Note: the PDK is modified. The flow below ran on ASAP7 with modified .lib files, in which the cells' delays, pin capacitances and power were randomly rescaled. The results are therefore not those of the original ASAP7. The other PDK files (.lef, .gds, wire RC) are unchanged.

==> src/rtl/fp_decoder.sv <==
// ---------------------------------------------------------------------------
// fp_decoder
//   Expands a packed floating-point code {S, E[2:0], F[3:0]} into a 12-bit
//   two's-complement linear value V = (-1)^S * F * 2^E.
//   An iterative shifter moves the significand left by one bit per cycle,
//   E cycles in total, so a conversion takes E+1 cycles from accept to result.
//   Only one conversion is in flight at a time.
//
// Ports
//   clk_i        rising-edge clock
//   rst_ni       asynchronous active-low reset
//   in_valid_i   input code present
//   in_ready_o   block can accept a code (high only while idle)
//   in_sign_i    sign bit S (1 = negative)
//   in_exp_i     exponent E, 0..7
//   in_sig_i     significand F, 0..15
//   out_valid_o  out_d_o holds a result
//   out_ready_i  consumer accepts the result
//   out_d_o      two's-complement result, range -1920..+1920
// ---------------------------------------------------------------------------
module fp_decoder (
  input  logic        clk_i,
  input  logic        rst_ni,
  input  logic        in_valid_i,
  output logic        in_ready_o,
  input  logic        in_sign_i,
  input  logic [2:0]  in_exp_i,
  input  logic [3:0]  in_sig_i,
  output logic        out_valid_o,
  input  logic        out_ready_i,
  output logic [11:0] out_d_o
);

  typedef enum logic [1:0] {
    ST_IDLE  = 2'd0,
    ST_SHIFT = 2'd1,
    ST_DONE  = 2'd2
  } state_e;

  state_e      state_q, state_d;
  logic [10:0] mag_q, mag_d;
  logic [2:0]  cnt_q, cnt_d;
  logic        sgn_q, sgn_d;
  logic        out_valid_q, out_valid_d;
  logic [11:0] out_d_q, out_d_d;

  // Apply the sign to an 11-bit magnitude. A zero magnitude always yields
  // +0 so that no negative-zero code can appear on the output.
  function automatic logic [11:0] apply_sign(input logic sgn, input logic [10:0] mag);
    logic [11:0] ext;
    ext = {1'b0, mag};
    if (mag == 11'd0) begin
      apply_sign = 12'h000;
    end else if (sgn) begin
      apply_sign = ~ext + 12'd1;
    end else begin
      apply_sign = ext;
    end
  endfunction

  // Next-state and datapath decode for the accept / shift / hold sequence.
  always_comb begin
    state_d     = state_q;
    mag_d       = mag_q;
    cnt_d       = cnt_q;
    sgn_d       = sgn_q;
    out_valid_d = out_valid_q;
    out_d_d     = out_d_q;

    case (state_q)
      ST_IDLE: begin
        out_valid_d = 1'b0;
        if (in_valid_i) begin
          mag_d   = {7'b0, in_sig_i};
          cnt_d   = in_exp_i;
          sgn_d   = in_sign_i;
          state_d = ST_SHIFT;
        end else begin
          state_d = ST_IDLE;
        end
      end

      ST_SHIFT: begin
        if (cnt_q != 3'd0) begin
          mag_d = {mag_q[9:0], 1'b0};
          cnt_d = cnt_q - 3'd1;
        end else begin
          out_d_d     = apply_sign(sgn_q, mag_q);
          out_valid_d = 1'b1;
          state_d     = ST_DONE;
        end
      end

      ST_DONE: begin
        // out_d_q is left untouched on transfer; it keeps the last result.
        if (out_ready_i) begin
          out_valid_d = 1'b0;
          state_d     = ST_IDLE;
        end else begin
          out_valid_d = 1'b1;
        end
      end

      default: begin
        state_d     = ST_IDLE;
        out_valid_d = 1'b0;
      end
    endcase
  end

  // State and datapath registers; reset aborts any conversion at once.
  always_ff @(posedge clk_i or negedge rst_ni) begin
    if (!rst_ni) begin
      state_q     <= ST_IDLE;
      mag_q       <= 11'd0;
      cnt_q       <= 3'd0;
      sgn_q       <= 1'b0;
      out_valid_q <= 1'b0;
      out_d_q     <= 12'h000;
    end else begin
      state_q     <= state_d;
      mag_q       <= mag_d;
      cnt_q       <= cnt_d;
      sgn_q       <= sgn_d;
      out_valid_q <= out_valid_d;
      out_d_q     <= out_d_d;
    end
  end

  assign in_ready_o  = (state_q == ST_IDLE);
  assign out_valid_o = out_valid_q;
  assign out_d_o     = out_d_q;

endmodule

==> config.mk <==
export PLATFORM = asap7
export DESIGN_NAME = fp_decoder
export DESIGN_NICKNAME = d
export VERILOG_FILES = /design/src/rtl/fp_decoder.sv
export SDC_FILE = /design/constraint.sdc
export NUM_CORES = 1
export LEC_CHECK = 0
export BUFFER_PORTS_ARGS = -buffer_cell BUFx2_ASAP7_75t_R
export CAP_MARGIN = 20
export CORE_UTILIZATION = 31
export CORNER = TC
export CTS_BUF_LIST = BUFx4_ASAP7_75t_R BUFx8_ASAP7_75t_R
export DETAILED_ROUTE_END_ITERATION = 16
export PLACE_DENSITY_LB_ADDON = 0.15
export SETUP_SLACK_MARGIN = 5.0
export SYNTH_ARGS = -nofsm -noshare
export SYNTH_HDL_FRONTEND = slang
export SYNTH_SLANG_ARGS = --single-unit
export TC_NLDM_LIB_FILES = /design/modified/asap7sc7p5t_AO_RVT_TT_nldm_211120.lib /design/modified/asap7sc7p5t_INVBUF_RVT_TT_nldm_220122.lib /design/modified/asap7sc7p5t_OA_RVT_TT_nldm_211120.lib /design/modified/asap7sc7p5t_SIMPLE_RVT_TT_nldm_211120.lib /design/modified/asap7sc7p5t_SEQ_RVT_TT_nldm_220123.lib
==> constraint.sdc <==
# times in ps, capacitances in fF
create_clock -name clk_i -period 597 [get_ports clk_i]
set_clock_uncertainty 20 [all_clocks]
set_input_delay 59.7 -clock clk_i [delete_from_list [all_inputs] [get_ports clk_i]]
set_output_delay 59.7 -clock clk_i [all_outputs]
set_load 5 [all_outputs]
==> asap7_excerpts/config.mk <==
# Some lines of asap7/config.mk
# The design's config.mk overrides what is set with ?=.
export DONT_USE_CELLS          = *x1p*_ASAP7* *xp*_ASAP7*
export DONT_USE_CELLS          += SDF* ICG*
export PLACE_DENSITY ?= 0.60
export MIN_ROUTING_LAYER       ?= M2
export MIN_CLK_ROUTING_LAYER   ?= M4
export MAX_ROUTING_LAYER       ?= M7
==> asap7_excerpts/tech.lef <==
# Some lines of asap7/lef/asap7_tech_1x_201209.lef
LAYER M2
  TYPE ROUTING ;
  DIRECTION HORIZONTAL ;
  WIDTH 0.018 ;
  PITCH 0.045 0.036 ;
END M2
LAYER M3
  TYPE ROUTING ;
  DIRECTION VERTICAL ;
  PITCH 0.036 ;
  WIDTH 0.018 ;
END M3
LAYER M4
  TYPE ROUTING ;
  DIRECTION HORIZONTAL ;
  PITCH 0.048 ;
  WIDTH 0.024 ;
END M4
LAYER M5
  TYPE ROUTING ;
  DIRECTION VERTICAL ;
  PITCH 0.048 ;
  WIDTH 0.024 ;
END M5
LAYER M6
  TYPE ROUTING ;
  DIRECTION HORIZONTAL ;
  PITCH 0.064 ;
  WIDTH 0.032 ;
END M6
LAYER M7
  TYPE ROUTING ;
  DIRECTION VERTICAL ;
  PITCH 0.064 ;
  WIDTH 0.032 ;
  TYPE ROUTING ;
  DIRECTION VERTICAL ;
END M7
# Some lines of asap7/lef/asap7sc7p5t_28_R_1x_220121a.lef
SITE asap7sc7p5t
  CLASS CORE ;
  SIZE 0.054 BY 0.270 ;
END asap7sc7p5t
==> asap7_excerpts/setRC.tcl <==
# Some lines of asap7/setRC.tcl
# Resistance in kohm and capacitance in fF, per um of wire. Final timing uses extracted values instead.
set_layer_rc -layer M2 -resistance 4.62311E-02 -capacitance 1.84542E-01
set_layer_rc -layer M3 -resistance 3.63251E-02 -capacitance 1.53955E-01
set_layer_rc -layer M4 -resistance 2.03083E-02 -capacitance 1.89434E-01
set_layer_rc -layer M5 -resistance 1.93005E-02 -capacitance 1.71593E-01
set_layer_rc -layer M6 -resistance 1.18619E-02 -capacitance 1.76146E-01
set_layer_rc -layer M7 -resistance 1.25311E-02 -capacitance 1.47030E-01
set_wire_rc -signal -resistance 3.23151E-02 -capacitance 1.73323E-01
set_wire_rc -clock -resistance 5.13971E-02 -capacitance 1.44549E-01
==> asap7_excerpts/modified/cells.lib <==
/* modified .lib: these are not the original PDK's values */
/* An excerpt, not the whole library; the values are the modified ones that the flow read. Cells:
   for some kinds of gate, the type with the most total area after synthesis of run 1. It also
   covers part of the worst setup path after layout of run 1. Some of that path's arcs have their
   delay table, with only the index points near the path's slews and loads. Where several tables fit
   an arc's edges, the slowest sets its delay; tables that set no delay on this path are left out.
   Further tables are examples, with their first few index points only. All files have the units and
   conditions of the first. Other cells, attributes and tables are omitted. */
/* /design/modified/asap7sc7p5t_AO_RVT_TT_nldm_211120.lib (modified) */
library (asap7sc7p5t_AO_RVT_TT_nldm_211120) {
  delay_model : table_lookup;
  capacitive_load_unit (1,ff);
  leakage_power_unit : "1pW";
  time_unit : "1ps";
  voltage_unit : "1V";
  input_threshold_pct_fall : 50;
  input_threshold_pct_rise : 50;
  nom_voltage : 0.7;
  output_threshold_pct_fall : 50;
  output_threshold_pct_rise : 50;
  slew_lower_threshold_pct_fall : 10;
  slew_lower_threshold_pct_rise : 10;
  slew_upper_threshold_pct_fall : 90;
  slew_upper_threshold_pct_rise : 90;
  lu_table_template (delay_template_7x7_x1) {
    variable_1 : input_net_transition;
    variable_2 : total_output_net_capacitance;
  }
  power_lut_template (power_template_7x7_x1) {
    variable_1 : input_transition_time;
    variable_2 : total_output_net_capacitance;
  }
  cell (AO21x1_ASAP7_75t_R) {
    area : 0.08748;
    leakage_power () {
      value : 99.4931;
    }
    pin (Y) {
      direction : output;
      function : "(A1 * A2) + (B)";
      internal_power () {
        related_pin : "B";
        when : "(!A1 * !A2)";
        rise_power (power_template_7x7_x1) {
          index_1 ("5, 10, 20");
          index_2 ("0.72, 1.44, 2.88");
          values ( \
            "0.103093, 0.107229, 0.110614", \
            "0.0988502, 0.102752, 0.106262", \
            "0.0946927, 0.0979809, 0.10241" \
          );
        }
      }
    }
    pin (A1) {
      direction : input;
      capacitance : 0.656109;
    }
    pin (A2) {
      direction : input;
      capacitance : 0.672624;
    }
    pin (B) {
      direction : input;
      capacitance : 0.67347;
    }
  }
  cell (AO21x2_ASAP7_75t_R) {
    area : 0.10206;
    pin (Y) {
      direction : output;
      function : "(A1 * A2) + (B)";
      timing () {
        related_pin : "A2";
        timing_sense : positive_unate;
        timing_type : combinational;
        cell_rise (delay_template_7x7_x1) {
          index_1 ("5, 10, 20");
          index_2 ("11.52, 23.04");
          values ( \
            "32.374, 50.0484", \
            "33.6036, 51.2451", \
            "35.9538, 53.6305" \
          );
        }
      }
    }
    pin (A1) {
      direction : input;
      capacitance : 0.65648;
    }
    pin (A2) {
      direction : input;
      capacitance : 0.674724;
    }
    pin (B) {
      direction : input;
      capacitance : 0.675486;
    }
  }
  cell (AO31x2_ASAP7_75t_R) {
    area : 0.23328;
    pin (Y) {
      direction : output;
      function : "(A1 * A2 * A3) + (B)";
      timing () {
        related_pin : "B";
        timing_sense : positive_unate;
        timing_type : combinational;
        when : "(A1 * A2 * !A3)";
        cell_rise (delay_template_7x7_x1) {
          index_1 ("40, 80, 160");
          index_2 ("1.44, 2.88, 5.76");
          values ( \
            "26.3929, 29.52, 34.7155", \
            "33.6379, 36.9926, 42.3675", \
            "44.0927, 47.7942, 53.4732" \
          );
        }
      }
    }
    pin (A1) {
      direction : input;
      capacitance : 1.30692;
    }
    pin (A2) {
      direction : input;
      capacitance : 1.21651;
    }
    pin (A3) {
      direction : input;
      capacitance : 1.20437;
    }
    pin (B) {
      direction : input;
      capacitance : 1.07589;
    }
  }
  cell (AOI21x1_ASAP7_75t_R) {
    area : 0.11664;
    pin (Y) {
      direction : output;
      function : "(!A1 * !B) + (!A2 * !B)";
      timing () {
        related_pin : "B";
        timing_sense : negative_unate;
        timing_type : combinational;
        when : "(A1 * !A2)";
        cell_rise (delay_template_7x7_x1) {
          index_1 ("10, 20");
          index_2 ("0.36, 0.72");
          values ( \
            "7.93462, 9.05066", \
            "10.0694, 11.4581" \
          );
        }
      }
    }
    pin (A1) {
      direction : input;
      capacitance : 1.31277;
    }
    pin (A2) {
      direction : input;
      capacitance : 1.13668;
    }
    pin (B) {
      direction : input;
      capacitance : 1.33856;
    }
  }
}
/* /design/modified/asap7sc7p5t_INVBUF_RVT_TT_nldm_220122.lib (modified) */
library (asap7sc7p5t_INVBUF_RVT_TT_nldm_211120) {
  lu_table_template (delay_template_7x7_x1) {
    variable_1 : input_net_transition;
    variable_2 : total_output_net_capacitance;
  }
  cell (BUFx2_ASAP7_75t_R) {
    area : 0.0729;
    leakage_power () {
      value : 98.2267;
    }
    pin (Y) {
      direction : output;
      function : "A";
      timing () {
        related_pin : "A";
        timing_sense : positive_unate;
        timing_type : combinational;
        cell_rise (delay_template_7x7_x1) {
          index_1 ("5, 10, 20");
          index_2 ("1.44, 2.88");
          values ( \
            "10.1121, 12.0919", \
            "11.1735, 13.1117", \
            "13.1025, 15.0538" \
          );
        }
      }
    }
    pin (A) {
      direction : input;
      capacitance : 0.603735;
    }
  }
  cell (INVx1_ASAP7_75t_R) {
    area : 0.04374;
    leakage_power () {
      value : 39.3923;
    }
    pin (Y) {
      direction : output;
      function : "!A";
    }
    pin (A) {
      direction : input;
      capacitance : 0.830704;
    }
  }
  cell (INVx2_ASAP7_75t_R) {
    area : 0.05832;
    pin (Y) {
      direction : output;
      function : "!A";
      timing () {
        related_pin : "A";
        timing_sense : negative_unate;
        timing_type : combinational;
        cell_fall (delay_template_7x7_x1) {
          index_1 ("40, 80");
          index_2 ("11.52, 23.04, 46.08");
          values ( \
            "34.4155, 52.8585, 89.6792", \
            "46.3023, 67.2237, 103.906" \
          );
        }
      }
    }
    pin (A) {
      direction : input;
      capacitance : 1.59837;
    }
  }
}
/* /design/modified/asap7sc7p5t_OA_RVT_TT_nldm_211120.lib (modified) */
library (asap7sc7p5t_OA_RVT_TT_nldm_211120) {
  lu_table_template (delay_template_7x7_x1) {
    variable_1 : input_net_transition;
    variable_2 : total_output_net_capacitance;
  }
  power_lut_template (power_template_7x7_x1) {
    variable_1 : input_transition_time;
    variable_2 : total_output_net_capacitance;
  }
  cell (OA211x2_ASAP7_75t_R) {
    area : 0.11664;
    pin (Y) {
      direction : output;
      function : "(A1 * B * C) + (A2 * B * C)";
      timing () {
        related_pin : "B";
        timing_sense : positive_unate;
        timing_type : combinational;
        when : "(A1 * A2 * C)";
        cell_fall (delay_template_7x7_x1) {
          index_1 ("40, 80");
          index_2 ("1.44, 2.88");
          values ( \
            "42.955, 46.528", \
            "55.4918, 59.1639" \
          );
        }
      }
    }
    pin (A1) {
      direction : input;
      capacitance : 0.556425;
    }
    pin (A2) {
      direction : input;
      capacitance : 0.589275;
    }
    pin (B) {
      direction : input;
      capacitance : 0.448946;
    }
    pin (C) {
      direction : input;
      capacitance : 0.461078;
    }
  }
  cell (OAI21x1_ASAP7_75t_R) {
    area : 0.11664;
    leakage_power () {
      value : 126.077;
    }
    pin (Y) {
      direction : output;
      function : "(!A1 * !A2) + (!B)";
      internal_power () {
        related_pin : "B";
        when : "(!A1 * A2)";
        rise_power (power_template_7x7_x1) {
          index_1 ("5, 10, 20");
          index_2 ("0.72, 1.44, 2.88");
          values ( \
            "0.340016, 0.343668, 0.349536", \
            "0.330112, 0.336726, 0.33913", \
            "0.325808, 0.327741, 0.335366" \
          );
        }
      }
    }
    pin (A1) {
      direction : input;
      capacitance : 1.26814;
    }
    pin (A2) {
      direction : input;
      capacitance : 1.08585;
    }
    pin (B) {
      direction : input;
      capacitance : 1.42579;
    }
  }
}
/* /design/modified/asap7sc7p5t_SIMPLE_RVT_TT_nldm_211120.lib (modified) */
library (asap7sc7p5t_SIMPLE_RVT_TT_nldm_211120) {
  lu_table_template (delay_template_7x7_x1) {
    variable_1 : input_net_transition;
    variable_2 : total_output_net_capacitance;
  }
  cell (AND3x1_ASAP7_75t_R) {
    area : 0.08748;
    leakage_power () {
      value : 103.783;
    }
    pin (Y) {
      direction : output;
      function : "(A * B * C)";
      timing () {
        related_pin : "A";
        timing_sense : positive_unate;
        timing_type : combinational;
        cell_rise (delay_template_7x7_x1) {
          index_1 ("5, 10");
          index_2 ("0.72, 1.44");
          values ( \
            "12.7039, 14.8976", \
            "13.4554, 15.6766" \
          );
        }
      }
    }
    pin (A) {
      direction : input;
      capacitance : 0.631038;
    }
    pin (B) {
      direction : input;
      capacitance : 0.591726;
    }
    pin (C) {
      direction : input;
      capacitance : 0.59095;
    }
  }
  cell (NAND2x1_ASAP7_75t_R) {
    area : 0.08748;
    leakage_power () {
      value : 74.8131;
    }
    pin (Y) {
      direction : output;
      function : "(!A) + (!B)";
      timing () {
        related_pin : "A";
        timing_sense : negative_unate;
        timing_type : combinational;
        cell_rise (delay_template_7x7_x1) {
          index_1 ("5, 10, 20");
          index_2 ("0.72, 1.44, 2.88");
          values ( \
            "7.8866, 10.1394, 14.5333", \
            "9.1903, 11.517, 15.8963", \
            "11.9705, 14.2534, 18.687" \
          );
        }
      }
    }
    pin (A) {
      direction : input;
      capacitance : 1.38626;
    }
    pin (B) {
      direction : input;
      capacitance : 1.38646;
    }
  }
  cell (NOR2x1_ASAP7_75t_R) {
    area : 0.08748;
    leakage_power () {
      value : 69.7534;
    }
    pin (Y) {
      direction : output;
      function : "(!A * !B)";
      timing () {
        related_pin : "A";
        timing_sense : negative_unate;
        timing_type : combinational;
        cell_rise (delay_template_7x7_x1) {
          index_1 ("5, 10, 20");
          index_2 ("0.72, 1.44");
          values ( \
            "9.59102, 12.4904", \
            "11.1448, 14.0671", \
            "13.6119, 16.8636" \
          );
        }
      }
    }
    pin (A) {
      direction : input;
      capacitance : 1.28174;
    }
    pin (B) {
      direction : input;
      capacitance : 1.30199;
    }
  }
  cell (OR3x1_ASAP7_75t_R) {
    area : 0.08748;
    leakage_power () {
      value : 100.762;
    }
    pin (Y) {
      direction : output;
      function : "(A) + (B) + (C)";
      timing () {
        related_pin : "A";
        timing_sense : positive_unate;
        timing_type : combinational;
        cell_rise (delay_template_7x7_x1) {
          index_1 ("5, 10, 20");
          index_2 ("0.72, 1.44, 2.88");
          values ( \
            "10.5107, 12.9284, 17.5228", \
            "11.8345, 14.2476, 18.8492", \
            "14.1058, 16.5247, 21.1314" \
          );
        }
      }
    }
    pin (A) {
      direction : input;
      capacitance : 0.627;
    }
    pin (B) {
      direction : input;
      capacitance : 0.586246;
    }
    pin (C) {
      direction : input;
      capacitance : 0.586549;
    }
  }
  cell (TIEHIx1_ASAP7_75t_R) {
    area : 0.04374;
    leakage_power () {
      value : 0.648856;
    }
    pin (H) {
      direction : output;
      function : "1";
    }
  }
  cell (XOR2x2_ASAP7_75t_R) {
    area : 0.16038;
    leakage_power () {
      value : 301.512;
    }
    pin (Y) {
      direction : output;
      function : "(A * !B) + (!A * B)";
      timing () {
        related_pin : "A";
        timing_sense : positive_unate;
        timing_type : combinational;
        when : "!B";
        cell_rise (delay_template_7x7_x1) {
          index_1 ("5, 10, 20");
          index_2 ("1.44, 2.88, 5.76");
          values ( \
            "13.8864, 16.2415, 20.2777", \
            "14.6136, 16.967, 21.0032", \
            "15.962, 18.3044, 22.3265" \
          );
        }
      }
    }
    pin (A) {
      direction : input;
      capacitance : 0.95767;
    }
    pin (B) {
      direction : input;
      capacitance : 1.01091;
    }
  }
}
/* /design/modified/asap7sc7p5t_SEQ_RVT_TT_nldm_220123.lib (modified) */
library (asap7sc7p5t_SEQ_RVT_TT_nldm_220123) {
  lu_table_template (delay_template_7x7) {
    variable_1 : input_net_transition;
    variable_2 : total_output_net_capacitance;
  }
  power_lut_template (passive_power_template_7x1) {
    variable_1 : input_transition_time;
  }
  cell (DFFASRHQNx1_ASAP7_75t_R) {
    area : 0.37908;
    leakage_power () {
      value : 190.446;
    }
    pin (QN) {
      direction : output;
      function : "IQN";
      timing () {
        related_pin : "CLK";
        timing_sense : non_unate;
        timing_type : rising_edge;
        cell_rise (delay_template_7x7) {
          index_1 ("10, 20");
          index_2 ("2.88, 5.76, 11.52, 23.04");
          values ( \
            "61.392, 74.3713, 96.7076, 139.03", \
            "64.4864, 77.4612, 99.8163, 141.996" \
          );
        }
      }
    }
    pin (CLK) {
      direction : input;
      capacitance : 0.481415;
      internal_power () {
        when : "(!D * !RESETN * !SETN * !QN)";
        rise_power (passive_power_template_7x1) {
          index_1 ("5, 10, 20");
          values ( \
            "0.19759, 0.19544, 0.191829" \
          );
        }
      }
    }
    pin (D) {
      direction : input;
      capacitance : 0.584146;
    }
    pin (RESETN) {
      direction : input;
      capacitance : 0.769382;
    }
    pin (SETN) {
      direction : input;
      capacitance : 1.12263;
    }
    ff (IQN,IQNN) {
      clear : "!SETN";
      clocked_on : "CLK";
      next_state : "!D";
      preset : "!RESETN";
    }
  }
}
The following results are with the modified .lib, not the original.
# ---- After elaboration in Yosys (flattened, before gate mapping)
# Cells that the tools add are included.
# W data, S select, Z words.
dict set report op_classes {
  magnitude_cmp 0
  bitwise_logic 2
  div 0
  n_mux 15
  reduce_logical 8
  mul 0
  n_eq_ne 6
  n_shift 0
  n_addsub 2
}
# operator n
set ops {}
lappend ops {{$mux W12} 2}
lappend ops {{$mux W11} 2}
lappend ops {{$pmux W11 S2} 1}
lappend ops {{$add A12 B1 Y12 const B} 1}
lappend ops {{$not A11 Y12} 1}
lappend ops {{$logic_not A11 Y1} 1}
lappend ops {{$ne A2 B2 Y1 const B} 4}
lappend ops {{$mux W3} 2}
lappend ops {{$pmux W2 S3} 1}
lappend ops {{$pmux W3 S2} 1}
lappend ops {{$reduce_and A2 Y1} 3}
lappend ops {{$mux W2} 2}
lappend ops {{$mux W1} 3}
lappend ops {{$reduce_and A3 Y1} 1}
lappend ops {{$reduce_bool A3 Y1} 1}
lappend ops {{$sub A3 B1 Y3 const B} 1}
lappend ops {{$eq A2 B1 Y1 const B} 1}
lappend ops {{$eq A2 B2 Y1 const B} 1}
lappend ops {{$logic_not A2 Y1} 1}
lappend ops {{$pmux W1 S2} 1}
lappend ops {{$reduce_bool A2 Y1} 1}
lappend ops {{$not A1 Y1} 1}
dict set report word_totals {
  output_inout_bits 14
  mem_bits_ro 0
  wordCells 39
  mem_bits_rw 0
  input_bits 12
  mem_count 0
  latchBits 0
  register_bits 30
}

# ---- Depth between registers and ports, before layout
# Gate-level depths: netlist of run 1.
dict set report depth {
  word_depth 4
  depth_mapped 7
}

# ---- Worst setup path after synthesis of run 1
# OpenSTA, ideal clock, no wires.
dict set report synth_path {
  path_type {register to register}
  from {register cnt_q[1]}
  to {register mag_q[8]}
  period_less_slack_ps 213.7
  required_time_ps 550.8
  path_stages_with_launch 6
  slack_ps 383.3
  t_arrival_ps 167.5
  n_path_buf 1
  cell_sequence {DFFASRHQNx1 -> AO31x2 -> AO21x2 -> BUFx2 -> OR3x1 -> OAI21x1}
}
dict set report synth_between {
  elab_chain_cells 3
}
# element line
set synth_rtl {}
lappend synth_rtl {{from (decl)} 42} ;# logic [2:0] cnt_q, cnt_d;
lappend synth_rtl {{from (signal assigned)} 123} ;# cnt_q <= cnt_d;
lappend synth_rtl {{$reduce_bool A3 Y1} 84} ;# if (cnt_q != 3'd0) begin
lappend synth_rtl {{$ne A2 B2 Y1 (no line)} -}
lappend synth_rtl {{$reduce_and A3 Y1 (no line)} -}
lappend synth_rtl {{to (signal assigned)} 122} ;# mag_q <= mag_d;
lappend synth_rtl {{to (decl)} 41} ;# logic [10:0] mag_q, mag_d;
# Every way passes these cells.
# A chain may end at the register's enable or synchronous reset.

# ---- Worst setup path after layout of run 1
dict set report layout_path {
  from {register state_q[0]}
  to {register mag_q[2]}
}
dict set report layout_between {
  elab_chain_cells 3
  word_cells_on_any_way 7
  classes_between {eq/ne (3); mux (1); reduce/logical (3)}
}
# element line
set layout_rtl {}
lappend layout_rtl {{from (decl)} 40} ;# state_e state_q, state_d;
lappend layout_rtl {{from (signal assigned)} 121} ;# state_q <= state_d;
lappend layout_rtl {{$eq A2 B1 Y1 / $logic_not A2 Y1 (equally long branches)} 70} ;# case (state_q)
lappend layout_rtl {{$ne A2 B2 Y1 (no line) / $reduce_bool A2 Y1 (equally long branches)} -}
lappend layout_rtl {{$reduce_and A3 Y1 (no line)} -}
# Several ways; a longest one is shown, not always the timed one.

# ---- Cells and area after synthesis of run 1, for the excerpt's cell types
# lib_cell n total_area_um2
set synth_cells_by_type {}
lappend synth_cells_by_type {DFFASRHQNx1 30 11.372}
lappend synth_cells_by_type {OAI21x1 13 1.516}
lappend synth_cells_by_type {AO21x1 14 1.225}
lappend synth_cells_by_type {OR3x1 12 1.050}
lappend synth_cells_by_type {XOR2x2 5 0.802}
lappend synth_cells_by_type {INVx1 18 0.787}
lappend synth_cells_by_type {AND3x1 8 0.700}
lappend synth_cells_by_type {NAND2x1 8 0.700}
lappend synth_cells_by_type {AOI21x1 5 0.583}
lappend synth_cells_by_type {OA211x2 5 0.583}
lappend synth_cells_by_type {AO31x2 2 0.467}
lappend synth_cells_by_type {BUFx2 6 0.437}
lappend synth_cells_by_type {NOR2x1 3 0.262}
lappend synth_cells_by_type {AO21x2 2 0.204}
lappend synth_cells_by_type {INVx2 2 0.117}
lappend synth_cells_by_type {TIEHIx1 1 0.044}
lappend synth_cells_by_type {{types not in the excerpt (16)} 30 3.528}
lappend synth_cells_by_type {total 164 24.378}

# ---- Slew, load and delay along the final worst setup path of run 1
# Extracted parasitics: loads include the wires, and delays are computed at the effective capacitance, not at the whole load.
dict set report layout_launch {
  path_type {register to register}
  launch_clock_arrival_ps 30.9
}
# lib_cell pins edges input_wire_delay_ps input_transition_ps load_cap_fF arc_delay_ps out_arrival_ps
set layout_arcs {}
lappend layout_arcs {DFFASRHQNx1 {CLK to QN} {rise to rise} 0.0 11.7 10.42 92.5 123.4}
lappend layout_arcs {AO31x2 {B to Y} {rise to rise} 1.1 98.4 0.74 34.4 158.9}
lappend layout_arcs {AO21x2 {A2 to Y} {rise to rise} 0.1 10.7 12.46 33.3 192.3}
lappend layout_arcs {INVx2 {A to Y} {rise to fall} 3.6 50.2 11.99 37.6 233.5}
lappend layout_arcs {OA211x2 {B to Y} {fall to fall} 0.6 50.6 1.43 46.2 280.4}
lappend layout_arcs {AOI21x1 {B to Y} {fall to rise} 0.2 13.9 0.64 9.7 290.3}
dict set report layout_capture {
  t_arrival_ps 290.3
  required_time_ps 591.1
  slack_ps 300.8
}

The following results are with the modified .lib, not the original.
==> results by group, run 1 <==
Outcome
  – Outcome: complete, no violations

Synthesis
  – Mean Syn Cell Area: 0.149 um^2
  – Synth area leader: DFFASRHQNx1
  – Largest cells by area after synthesis: DFFASRHQNx1 47%, OAI21x1 6.2%, AO21x1 5.0%
  – FF+latch count, synth: 30
  – Synth top area share: 46.7%
  – Seq/Total Area, Yosys: 46.7%
  – Post-Syn Instances: 164
  – Post-synth cell types: 32
  – Post-Syn Area: 24.4 um^2
  – Synth warnings: 1

Floorplan
  – Die Ht: 10.9 um
  – Num rows: 32
  – Die span in x: 10.9 um
  – Initial Util: 32.1%
  – Die Footprint: 118 um^2
  – # IOs: 26
  – Core area: 76.0 um^2

Routing
  – Drt initial violations: 20
  – DR DRC count: 0
  – WL per Instance: 1.49 um
  – Vias/cell: 5.73
  – Via count: 1588
  – Drt pass-1 iters: 2
  – M4 wire length: 28 um
  – Routed WL: 412 um
  – M3 routed WL: 189 um
  – Highest metal used: M5
  – Routed M2 length: 177 um
  – ANT nets after route: 0

Layout
  – Multi-input gate area: 10.8 um^2
  – Seq. cell area: 11.4 um^2
  – # diodes: 0
  – FILL cells: 407
  – Final net count: 224
  – Share of post-route cells with drive strength above 1: 29.6%
  – Area Growth Syn to Fin: 19.1%
  – Fin cells: 277

Timing
  – Tmin final: 296 ps
  – Max Clk Rate: 3380 MHz
  – Worst slew margin: 58.8%
  – Final Cycle Share: 49.6%
  – Setup TNS: 0 ps
  – Setup violators final: 0
  – Slew Viols, Final: 0
  – Final Hold Viols: 0
  – Unrepaired setup endpoints after global routing: false
  – Slew of the pin with the lowest slew margin: 132 ps

Power and ir drop
  – Net Switching: 0.173 mW
  – Worst IR Drop VDD: 2150 uV
  – Net Sw Frac: 50.8%
  – Int Pwr: 0.167 mW
  – Leak: 14.2 nW
  – Clk pwr share: 11.2%
  – Power share of the sequential group: 33.4%
  – Pwr/cell area: 11700 nW/um^2
  – Combinational share of power: 55.3%

Setup path
  – Data required, critical path: 591 ps
  – Setup crit start kind: flip-flop
  – Slowest CP cell: DFFASRHQNx1
  – Setup crit end kind: flip-flop
  – CP Cell Sequence: AO31x2 > AO21x2 > INVx2 > OA211x2 > AOI21x1
  – Crit Path Category: reg2reg
  – CP arrival: 290 ps
  – Slowest Stage Delay on Critical Path: 93 ps
  – Maximum fanout along the worst path: 13

Job
  – Max_cap viols: 0

Global route
  – Overall routing resource usage: 4.55%
  – Largest net degree at the start of global routing: 31
  – Vias in the first global route: 1431
  – Gr ovfl total: 0
  – First-pass GRT wire length: 686 um

Min path
  – Hold Path Class: in2async

Clock tree
  – Clock root cell: BUFx4
  – Number of buffers created by CTS: 5
  – Post CTS Setup Buffer Count: 0
  – Bufs on Longest Clock Path: 2
  – Clock transition at path regs: 12 ps
  – CTS Sinks: 30
  – TritonCTS clock tree: done
  – CTS Hold Bufs: 0
  – Clock latency on the worst-skew pair: 31 ps
  – CTS resizes: 0
  – Htree depth: 2

Place
  – RePlAce Congestion: 0.509
  – Cell count after placement: 269
  – Hpwl dp: 302 um
  – Buffers on Ports: 25
-- final cells by class --
class / instances / area share, %
inverters: 21 / 3.41
multi-input cells: 99 / 37.3
tie cells: 30 / 4.52
flip-flops and latches: 30 / 39.2
repair buffers: 25 / 6.28
clock inverters: 1 / 0.201
well taps: 64 / 6.43
clock buffers: 7 / 2.71
-- power by group through the flow --
stage	Combinational, mW	Sequential, mW	Clock [mW]
after floorplan	0.196	0.0922	0
after global placement	0.189	0.115	0
after detailed placement	0.190	0.115	0
after CTS	0.190	0.114	0.0395
after global routing	0.198	0.117	0.0413
final	0.188	0.114	0.0382
-- critical path, delay by kind of cell, from the launching register on --
kind / cells / cell delay [ps]
buf+inv: 1 / 38
compound gates: 4 / 124
flops: 1 / 93
-- sequential cells by signal, summed over array words and instances, names as in the netlist --
signal       cells
cnt_q            3
mag_q           11
out_d_o         12
out_valid_o      1
sgn_q            1
state_q          2
-- synth_stat cells --
cell type	number
AND2x2	6
AND3x1	8
AND4x1	3
AND5x2	1
AO21x1	14
AO21x2	2
AO22x1	1
AO31x2	2
AO32x1	1
AOI211x1	1
AOI21x1	5
AOI22x1	1
BUFx2	6
BUFx3	5
BUFx4f	1
BUFx6f	1
DFFASRHQNx1	30
INVx1	18
INVx2	2
INVx4	1
NAND2x1	8
NAND3x1	1
NOR2x1	3
OA211x2	5
OA21x2	4
OA31x2	1
OAI21x1	13
OR3x1	12
OR4x1	1
TIEHIx1	1
XNOR2x2	1
XOR2x2	5
-- logic make-up (layout without fill, tap and decap cells) --
| group | after synthesis | count (layout) | synth area share, % |
|---|---|---|---|
| AO/OA/AOI/OAI | 50 | 50 | 23.7 |
| XOR/XNOR | 6 | 6 | 3.95 |
| buffers and inverters | 34 | 54 | 8.73 |
| flip-flops | 30 | 30 | 46.7 |
| other | 1 | 30 | 0.179 |
| AND/OR/NAND/NOR | 43 | 43 | 16.8 |
-- layer usage --
layer | GRT usage [%] | vias up
M7 | 0 | -
M6 | 0 | 0
M1 | - | 617
M5 | 1.74 | 0
M2 | 10.4 | 887
M3 | 8.15 | 65
M4 | 2.11 | 19
-- layout by cell type, fill, tap and decap left out, drive strengths merged --
cell type,instances
DFFASRHQN,30
AOI211,1
AND4,3
INV,22
NAND2,8
XOR2,5
OR3,12
AND3,8
BUF,32
AND5,1
AO31,2
XNOR2,1
AOI21,5
OR4,1
OA31,1
OA21,4
NOR2,3
AO22,1
NAND3,1
TIEHI,30
AND2,6
OA211,5
AO32,1
OAI21,13
AOI22,1
AO21,16
-- stage by stage --
| step | power (mW) | utilization, % | setup slack [ps] | hold slack (ps) | area [um^2] |
|---|---|---|---|---|---|
| after floorplan | 0.288 | - | 383 | 20.2 | 25.6 |
| after global placement | 0.304 | 37.1 | 304 | 32.7 | 28.2 |
| after detailed placement | 0.304 | 37.1 | 301 | 32.8 | 28.2 |
| after CTS | 0.343 | 38.2 | 302 | 14.9 | 29.0 |
| after global routing | 0.356 | 38.2 | 294 | 15.9 | 29.0 |
| final | 0.340 | 38.2 | 301 | 13.4 | 29.0 |
-- path summary, 6_finish.rpt --
path,startpoint,endpoint,slack [ps],cells after the start
setup / recovery,state_q[0],mag_q[2],301,5
hold reg to reg,out_d_o[11],out_d_o[11],32,1
max in group asynchronous,rst_ni,mag_q[6],521,1
min in group clk_i,in_sign_i,sgn_q,20,2
setup reg to reg,state_q[0],mag_q[2],301,5
hold / removal,rst_ni,cnt_q[2],13,1
Power figures use the tool's default switching activity.
==> inputs of run 2 (changes only) <==
==> constraint.sdc (replaced) <==
# times in ps, capacitances in fF
create_clock -name clk_i -period 290 [get_ports clk_i]
set_clock_uncertainty 20 [all_clocks]
set_input_delay 29 -clock clk_i [delete_from_list [all_inputs] [get_ports clk_i]]
set_output_delay 29 -clock clk_i [all_outputs]
set_load 5 [all_outputs]
The following results are with the modified .lib, not the original.
==> results by group, run 2 (synthesis results as in run 1) <==
Layout
  – Area Growth Syn to Fin: 24.9%
  – FILL cells: 405 (-0.49%)
  – # diodes: 0 (unchanged)
  – Share of post-route cells with drive strength above 1: 35.1% (+5.5 points)
  – Final net count: 242 (+8.0%)
  – Commonest non-fill, non-tap cell in the layout: BUFx2
  – Most frequent cells in the layout: 36 x BUFx2, 30 x DFFASRHQNx1, 30 x TIEHIx1, 18 x INVx1, 14 x AO21x1
  – Max reg flops: 12 (unchanged)
  – Final Util: 40.0% (+1.9 points)

Clock tree
  – Number of buffers created by CTS: 5 (unchanged)
  – Clock root cell: BUFx4
  – TritonCTS clock tree: done
  – Htree depth: 2 (unchanged)
  – Clock transition at path regs: 12 ps (about the same)
  – CTS resizes: 0 (unchanged)
  – CTS Hold Bufs: 11 (+11)
  – Clock latency on the worst-skew pair: 31 ps (about the same)
  – CTS Sinks: 30 (unchanged)
  – Post CTS Setup Buffer Count: 0 (unchanged)
  – Bufs on Longest Clock Path: 2 (unchanged)

Power and ir drop
  – Leak: 15.5 nW (+8.7%)
  – Int Pwr: 0.358 mW (+110%)
  – Worst IR Drop VDD: 4440 uV (+110%)
  – Net Switching: 0.366 mW (+110%)
  – Power share of the sequential group: 28.6% (-4.8 points)
  – Clk pwr share: 11.2% (about the same)
  – Combinational share of power: 60.2% (+4.9 points)
  – Design Power: 0.723 mW (+110%)
  – Net Sw Frac: 50.5% (-0.25 points)
  – Pwr/cell area: 23800 nW/um^2 (+100%)

Routing
  – DR DRC count: 0 (unchanged)
  – ANT nets after route: 0 (unchanged)
  – Drt initial violations: 28 (+40%)
  – Drt pass-1 iters: 2 (unchanged)
  – WL per Instance: 1.47 um (-1.1%)
  – Routed WL: 434 um (+5.3%)
  – Vias/cell: 5.62 (-2.0%)
  – Via count: 1658 (+4.4%)

Floorplan
  – Die Ht: 10.9 um (unchanged)
  – # IOs: 26 (unchanged)
  – Initial Util: 32.1% (unchanged)
  – Die span in x: 10.9 um (unchanged)
  – Num rows: 32 (unchanged)
  – Core area: 76.0 um^2 (unchanged)
  – Die Footprint: 118 um^2 (unchanged)

Job
  – Max_cap viols: 0 (unchanged)

Timing
  – Setup violators final: 0 (unchanged)
  – Tmin final: 236 ps (-59.9 ps)
  – Setup TNS: 0 ps (unchanged)
  – Final Cycle Share: 81.5% (+32 points)
  – Final Hold Viols: 1 (+1)
  – WHS: -0.884 ps (-14.2 ps)
  – Worst slew margin: 73.0% (+14 points)
  – Max Clk Rate: 4230 MHz (+25%)
  – Unrepaired setup endpoints after global routing: false
  – Slew Viols, Final: 0 (unchanged)
  – Slew of the pin with the lowest slew margin: 86.4 ps (-45.3 ps)

Outcome
  – Outcome: finished with violations
  – Violated checks: negative hold slack

Min path
  – Hold Path Class: in2async

Global route
  – Gr ovfl total: 0 (unchanged)
  – Overall routing resource usage: 4.77% (+0.22 points)
  – Largest net degree at the start of global routing: 31 (unchanged)
  – First-pass GRT wire length: 719 um (+4.8%)
  – Vias in the first global route: 1483 (+3.6%)

Setup path
  – Reg2reg start: state_q[0]
  – Maximum fanout along the worst path: 13 (unchanged)
  – Data required, critical path: 285 ps (-306 ps)
  – Setup crit end kind: flip-flop
  – Crit Path Category: reg2reg
  – CP arrival: 231 ps (-59 ps)
  – Worst reg-to-reg setup slack: 54 ps (-247 ps)
  – Reg2reg end: mag_q[2]
  – Register-to-Register Path Depth: 5 (unchanged)
  – Setup crit start kind: flip-flop

Place
  – RePlAce Congestion: 0.510 (+0.12%)
  – Hpwl dp: 316 um (+4.6%)
  – Buffers on Ports: 25 (unchanged)
[run 2: changes by cell type in the layout (fill, tap and decap cells not counted), sizes merged]
cell,delta
BUF,+18
[run 2: critical path: stages (launching register included)]
cell and delay (ps):
DFFASRHQNx1 72, AO31x2 28, AO21x2 19, INVx2 25, OA211x2 45, AOI21x1 10
[run 2: area by class of cell]
type / count / area, um^2 / area share [%]
clock inverter: 1 / 0.0583 / 0.191
inverter: 21 / 0.991 / 3.26
timing repair buffer: 43 / 3.24 / 10.6
tap: 64 / 1.87 / 6.13
tie: 30 / 1.31 / 4.31
clock buffer: 7 / 0.787 / 2.58
sequential: 30 / 11.4 / 37.3
multi-input combinational: 99 / 10.8 / 35.6
[run 2: worst max path at each step]
stage | startpoint | endpoint | slack [ps] | cells after the start
global route | state_q[0] | mag_q[3] | 48 | 5
detailed placement | state_q[0] | mag_q[1] | 52 | 5
floorplan | cnt_q[1] | mag_q[8] | 76 | 5
finish | state_q[0] | mag_q[2] | 54 | 5
CTS | state_q[0] | mag_q[2] | 54 | 5
global placement | state_q[0] | mag_q[1] | 53 | 5
[run 2: per-layer routing]
metal	share of wire, %	wire, um	vias to the layer above	track usage [%]
M1	-	-	653	-
M6	0	0	0	0
M2	44	193	921	11.3
M5	4.1	18	0	2.05
M4	6.7	29	19	2.11
M7	0	0	-	0
M3	45	194	65	8.15
[run 2: power groups by stage]
stage	logic [mW]	clock network, mW	registers (mW)
final	0.436	0.0807	0.207
after global routing	0.457	0.0852	0.212
after CTS	0.439	0.0821	0.207
after detailed placement	0.435	0	0.209
after global placement	0.433	0	0.209
after floorplan	0.404	0	0.190
[run 2: through the flow]
stage,cells,cell area (um^2),setup slack [ps]
4_1_cts,295,30.5,53.9
5_1_grt,295,30.5,47.8
3_3_place_gp,276,28.8,52.9
6_report,295,30.5,53.7
2_1_floorplan,193,25.6,76.3
3_5_place_dp,276,28.8,52.2
==> inputs of run 3 (changes only) <==
==> constraint.sdc (replaced) <==
# times in ps, capacitances in fF
create_clock -name clk_i -period 210 [get_ports clk_i]
set_clock_uncertainty 20 [all_clocks]
set_input_delay 21 -clock clk_i [delete_from_list [all_inputs] [get_ports clk_i]]
set_output_delay 21 -clock clk_i [all_outputs]
set_load 5 [all_outputs]
The following results are with the modified .lib, not the original.
==> results by group, run 3 (synthesis results as in run 1) <==
Setup path
  – Maximum fanout along the worst path: 7 (-6)
  – Worst reg-to-reg setup slack: 11 ps (-43 ps)
  – Reg2reg end: mag_q[3]
  – CP arrival: 194 ps (-37 ps)
  – Slowest CP cell: DFFASRHQNx1
  – Reg2reg start: state_q[0]
  – Setup crit start kind: flip-flop
  – Buf/Inv on CP: 2 (+1)
  – CP Cell Sequence: BUFx6f > AO31x2 > AO21x2 > INVx3 > OA211x2 > AOI21x1
  – Data required, critical path: 205 ps (-80 ps)
  – Register-to-Register Path Depth: 6 (+1)
  – Setup crit end kind: flip-flop
  – Crit Path Category: reg2reg
  – Slowest Stage Delay on Critical Path: 54 ps (-18 ps)
  – Delay-heaviest family, CP: compound AO/OA/AOI/OAI gates

Routing
  – Drt pass-1 iters: 4 (+2)
  – Drt initial violations: 57 (+100%)
  – ANT nets after route: 0 (unchanged)
  – Via count: 1764 (+6.4%)
  – Routed WL: 453 um (+4.4%)
  – WL per Instance: 1.39 um (-5.3%)
  – Vias/cell: 5.43 (-3.4%)
  – DR DRC count: 0 (unchanged)

Floorplan
  – Initial Util: 32.1% (unchanged)
  – Core area: 76.0 um^2 (unchanged)
  – # IOs: 26 (unchanged)
  – Die span in x: 10.9 um (unchanged)
  – Die Footprint: 118 um^2 (unchanged)
  – Die Ht: 10.9 um (unchanged)
  – Num rows: 32 (unchanged)

Timing
  – Setup violators final: 0 (unchanged)
  – Slew Viols, Final: 0 (unchanged)
  – Final Hold Viols: 0 (-1)
  – Final setup margin: 10.7 ps (-43.0 ps)
  – Unrepaired setup endpoints after global routing: false
  – Tmin final: 199 ps (-37.0 ps)
  – Setup TNS: 0 ps (unchanged)
  – Slew of the pin with the lowest slew margin: 86.8 ps (+0.311 ps)
  – Max Clk Rate: 5020 MHz (+19%)
  – Final Cycle Share: 94.9% (+13 points)
  – Worst slew margin: 72.9% (-0.097 points)

Layout
  – # diodes: 0 (unchanged)
  – Commonest non-fill, non-tap cell in the layout: BUFx2
  – Most frequent cells in the layout: 44 x BUFx2, 30 x DFFASRHQNx1, 30 x TIEHIx1, 23 x BUFx3, 18 x INVx1
  – Share of post-route cells with drive strength above 1: 42.5% (+7.5 points)
  – Fin cells: 325 (+10%)
  – FILL cells: 412 (+1.7%)
  – Final net count: 272 (+12%)
  – Max reg flops: 12 (unchanged)
  – Area Growth Syn to Fin: 36.7%

Power and ir drop
  – Pwr/cell area: 32700 nW/um^2 (+38%)
  – Net Sw Frac: 48.8% (-1.8 points)
  – Worst IR Drop VDD: 6400 uV (+44%)
  – Leak: 18.6 nW (+21%)
  – Combinational share of power: 67.7% (+7.5 points)
  – Int Pwr: 0.558 mW (+56%)
  – Net Switching: 0.531 mW (+45%)
  – Clk pwr share: 10.0% (-1.2 points)
  – Power share of the sequential group: 22.3% (-6.3 points)

Place
  – Pre-CTS WS: 4.49 ps (-47.7 ps)
  – Hpwl dp: 352 um (+11%)
  – Buffers on Ports: 25 (unchanged)
  – Cell count after placement: 294 (+6.5%)
  – RePlAce Congestion: 0.517 (+1.5%)

Global route
  – Overall routing resource usage: 4.95% (+0.18 points)
  – Largest net degree at the start of global routing: 31 (unchanged)
  – Vias in the first global route: 1655 (+12%)
  – First-pass GRT wire length: 752 um (+4.6%)
  – Gr ovfl total: 0 (unchanged)

Clock tree
  – CTS Sinks: 30 (unchanged)
  – Bufs on Longest Clock Path: 2 (unchanged)
  – Number of buffers created by CTS: 5 (unchanged)
  – Clock latency on the worst-skew pair: 31 ps (about the same)
  – Clock transition at path regs: 12 ps (about the same)
  – TritonCTS clock tree: done
  – Htree depth: 2 (unchanged)
  – Clock root cell: BUFx4

Min path
  – Hold Crit Start: in_exp_i[2]
  – Worst Hold End: cnt_q[2]
  – Hold Path Class: in2reg
  – Hold Crit Depth: 5

Outcome
  – Outcome: complete, no violations

Job
  – Max_cap viols: 0 (unchanged)
-- run 3: changes by cell type in the layout (fill, tap and decap cells not counted), sizes merged --
cell,previous run,this run
BUF,50,80
-- run 3: power groups by stage --
stage	Clock (mW)	Sequential [mW]	Combinational, mW
after floorplan	0	0.262	0.564
after global placement	0	0.249	0.712
after detailed placement	0	0.249	0.713
after CTS	0.112	0.244	0.728
after global routing	0.117	0.247	0.774
final	0.108	0.243	0.737
-- run 3: repair_timing --
item	4_1_cts	5_1_grt
setup endpoints to repair	3	3
gates resized for setup	0	1
hold endpoints to repair	38	1
setup buffers	1	3
hold buffers	18	1
-- run 3: worst min-delay path, delay by kind of cell --
kind | cells | cell delay [ps]
compound gates | 1 | 6
buf+inv | 3 | 24
simple gates | 1 | 13
-- run 3: final cells by class --
cell class	instances	area, um^2	share of cell area (%)
flip-flops and latches	30	11.4	34.1
inverters	21	1.01	3.02
clock inverters	1	0.0583	0.175
multi-input cells	99	10.8	32.5
tie cells	30	1.31	3.94
clock buffers	7	0.787	2.36
well taps	64	1.87	5.60
repair buffers	73	6.09	18.3
-- run 3: through the flow --
step / cell area, um^2 / util [%] / hold WS, ps / total power [mW]
finish: 33.3 / 43.8 / 0.662 / 1.09
global route: 33.3 / 43.8 / 0.124 / 1.14
CTS: 32.9 / 43.3 / 0.224 / 1.08
detailed placement: 30.7 / 40.3 / 11.4 / 0.961
global placement: 30.7 / 40.3 / 11.4 / 0.961
floorplan: 25.7 / - / -18.5 / 0.826
-- run 3: layer usage --
layer / global-route usage, % / share of wire [%] / routed length, um / up-vias
M1: - / - / - / 713
M2: 11.1 / 43 / 194 / 979
M3: 9.39 / 47 / 215 / 54
M4: 2.14 / 6.0 / 27 / 18
M5: 1.60 / 3.5 / 16 / 0
M6: 0 / 0 / 0 / 0
M7: 0 / 0 / 0 / -
-- run 3: worst max-delay path by stage --
stage,startpoint,to,slack [ps],depth (start not counted)
floorplan,cnt_q[2],mag_q[2],3,5
global placement,state_q[1],mag_q[3],6,5
detailed placement,state_q[1],mag_q[3],4,5
CTS,state_q[0],mag_q[3],7,6
global route,state_q[0],mag_q[2],6,6
finish,state_q[0],mag_q[3],11,6
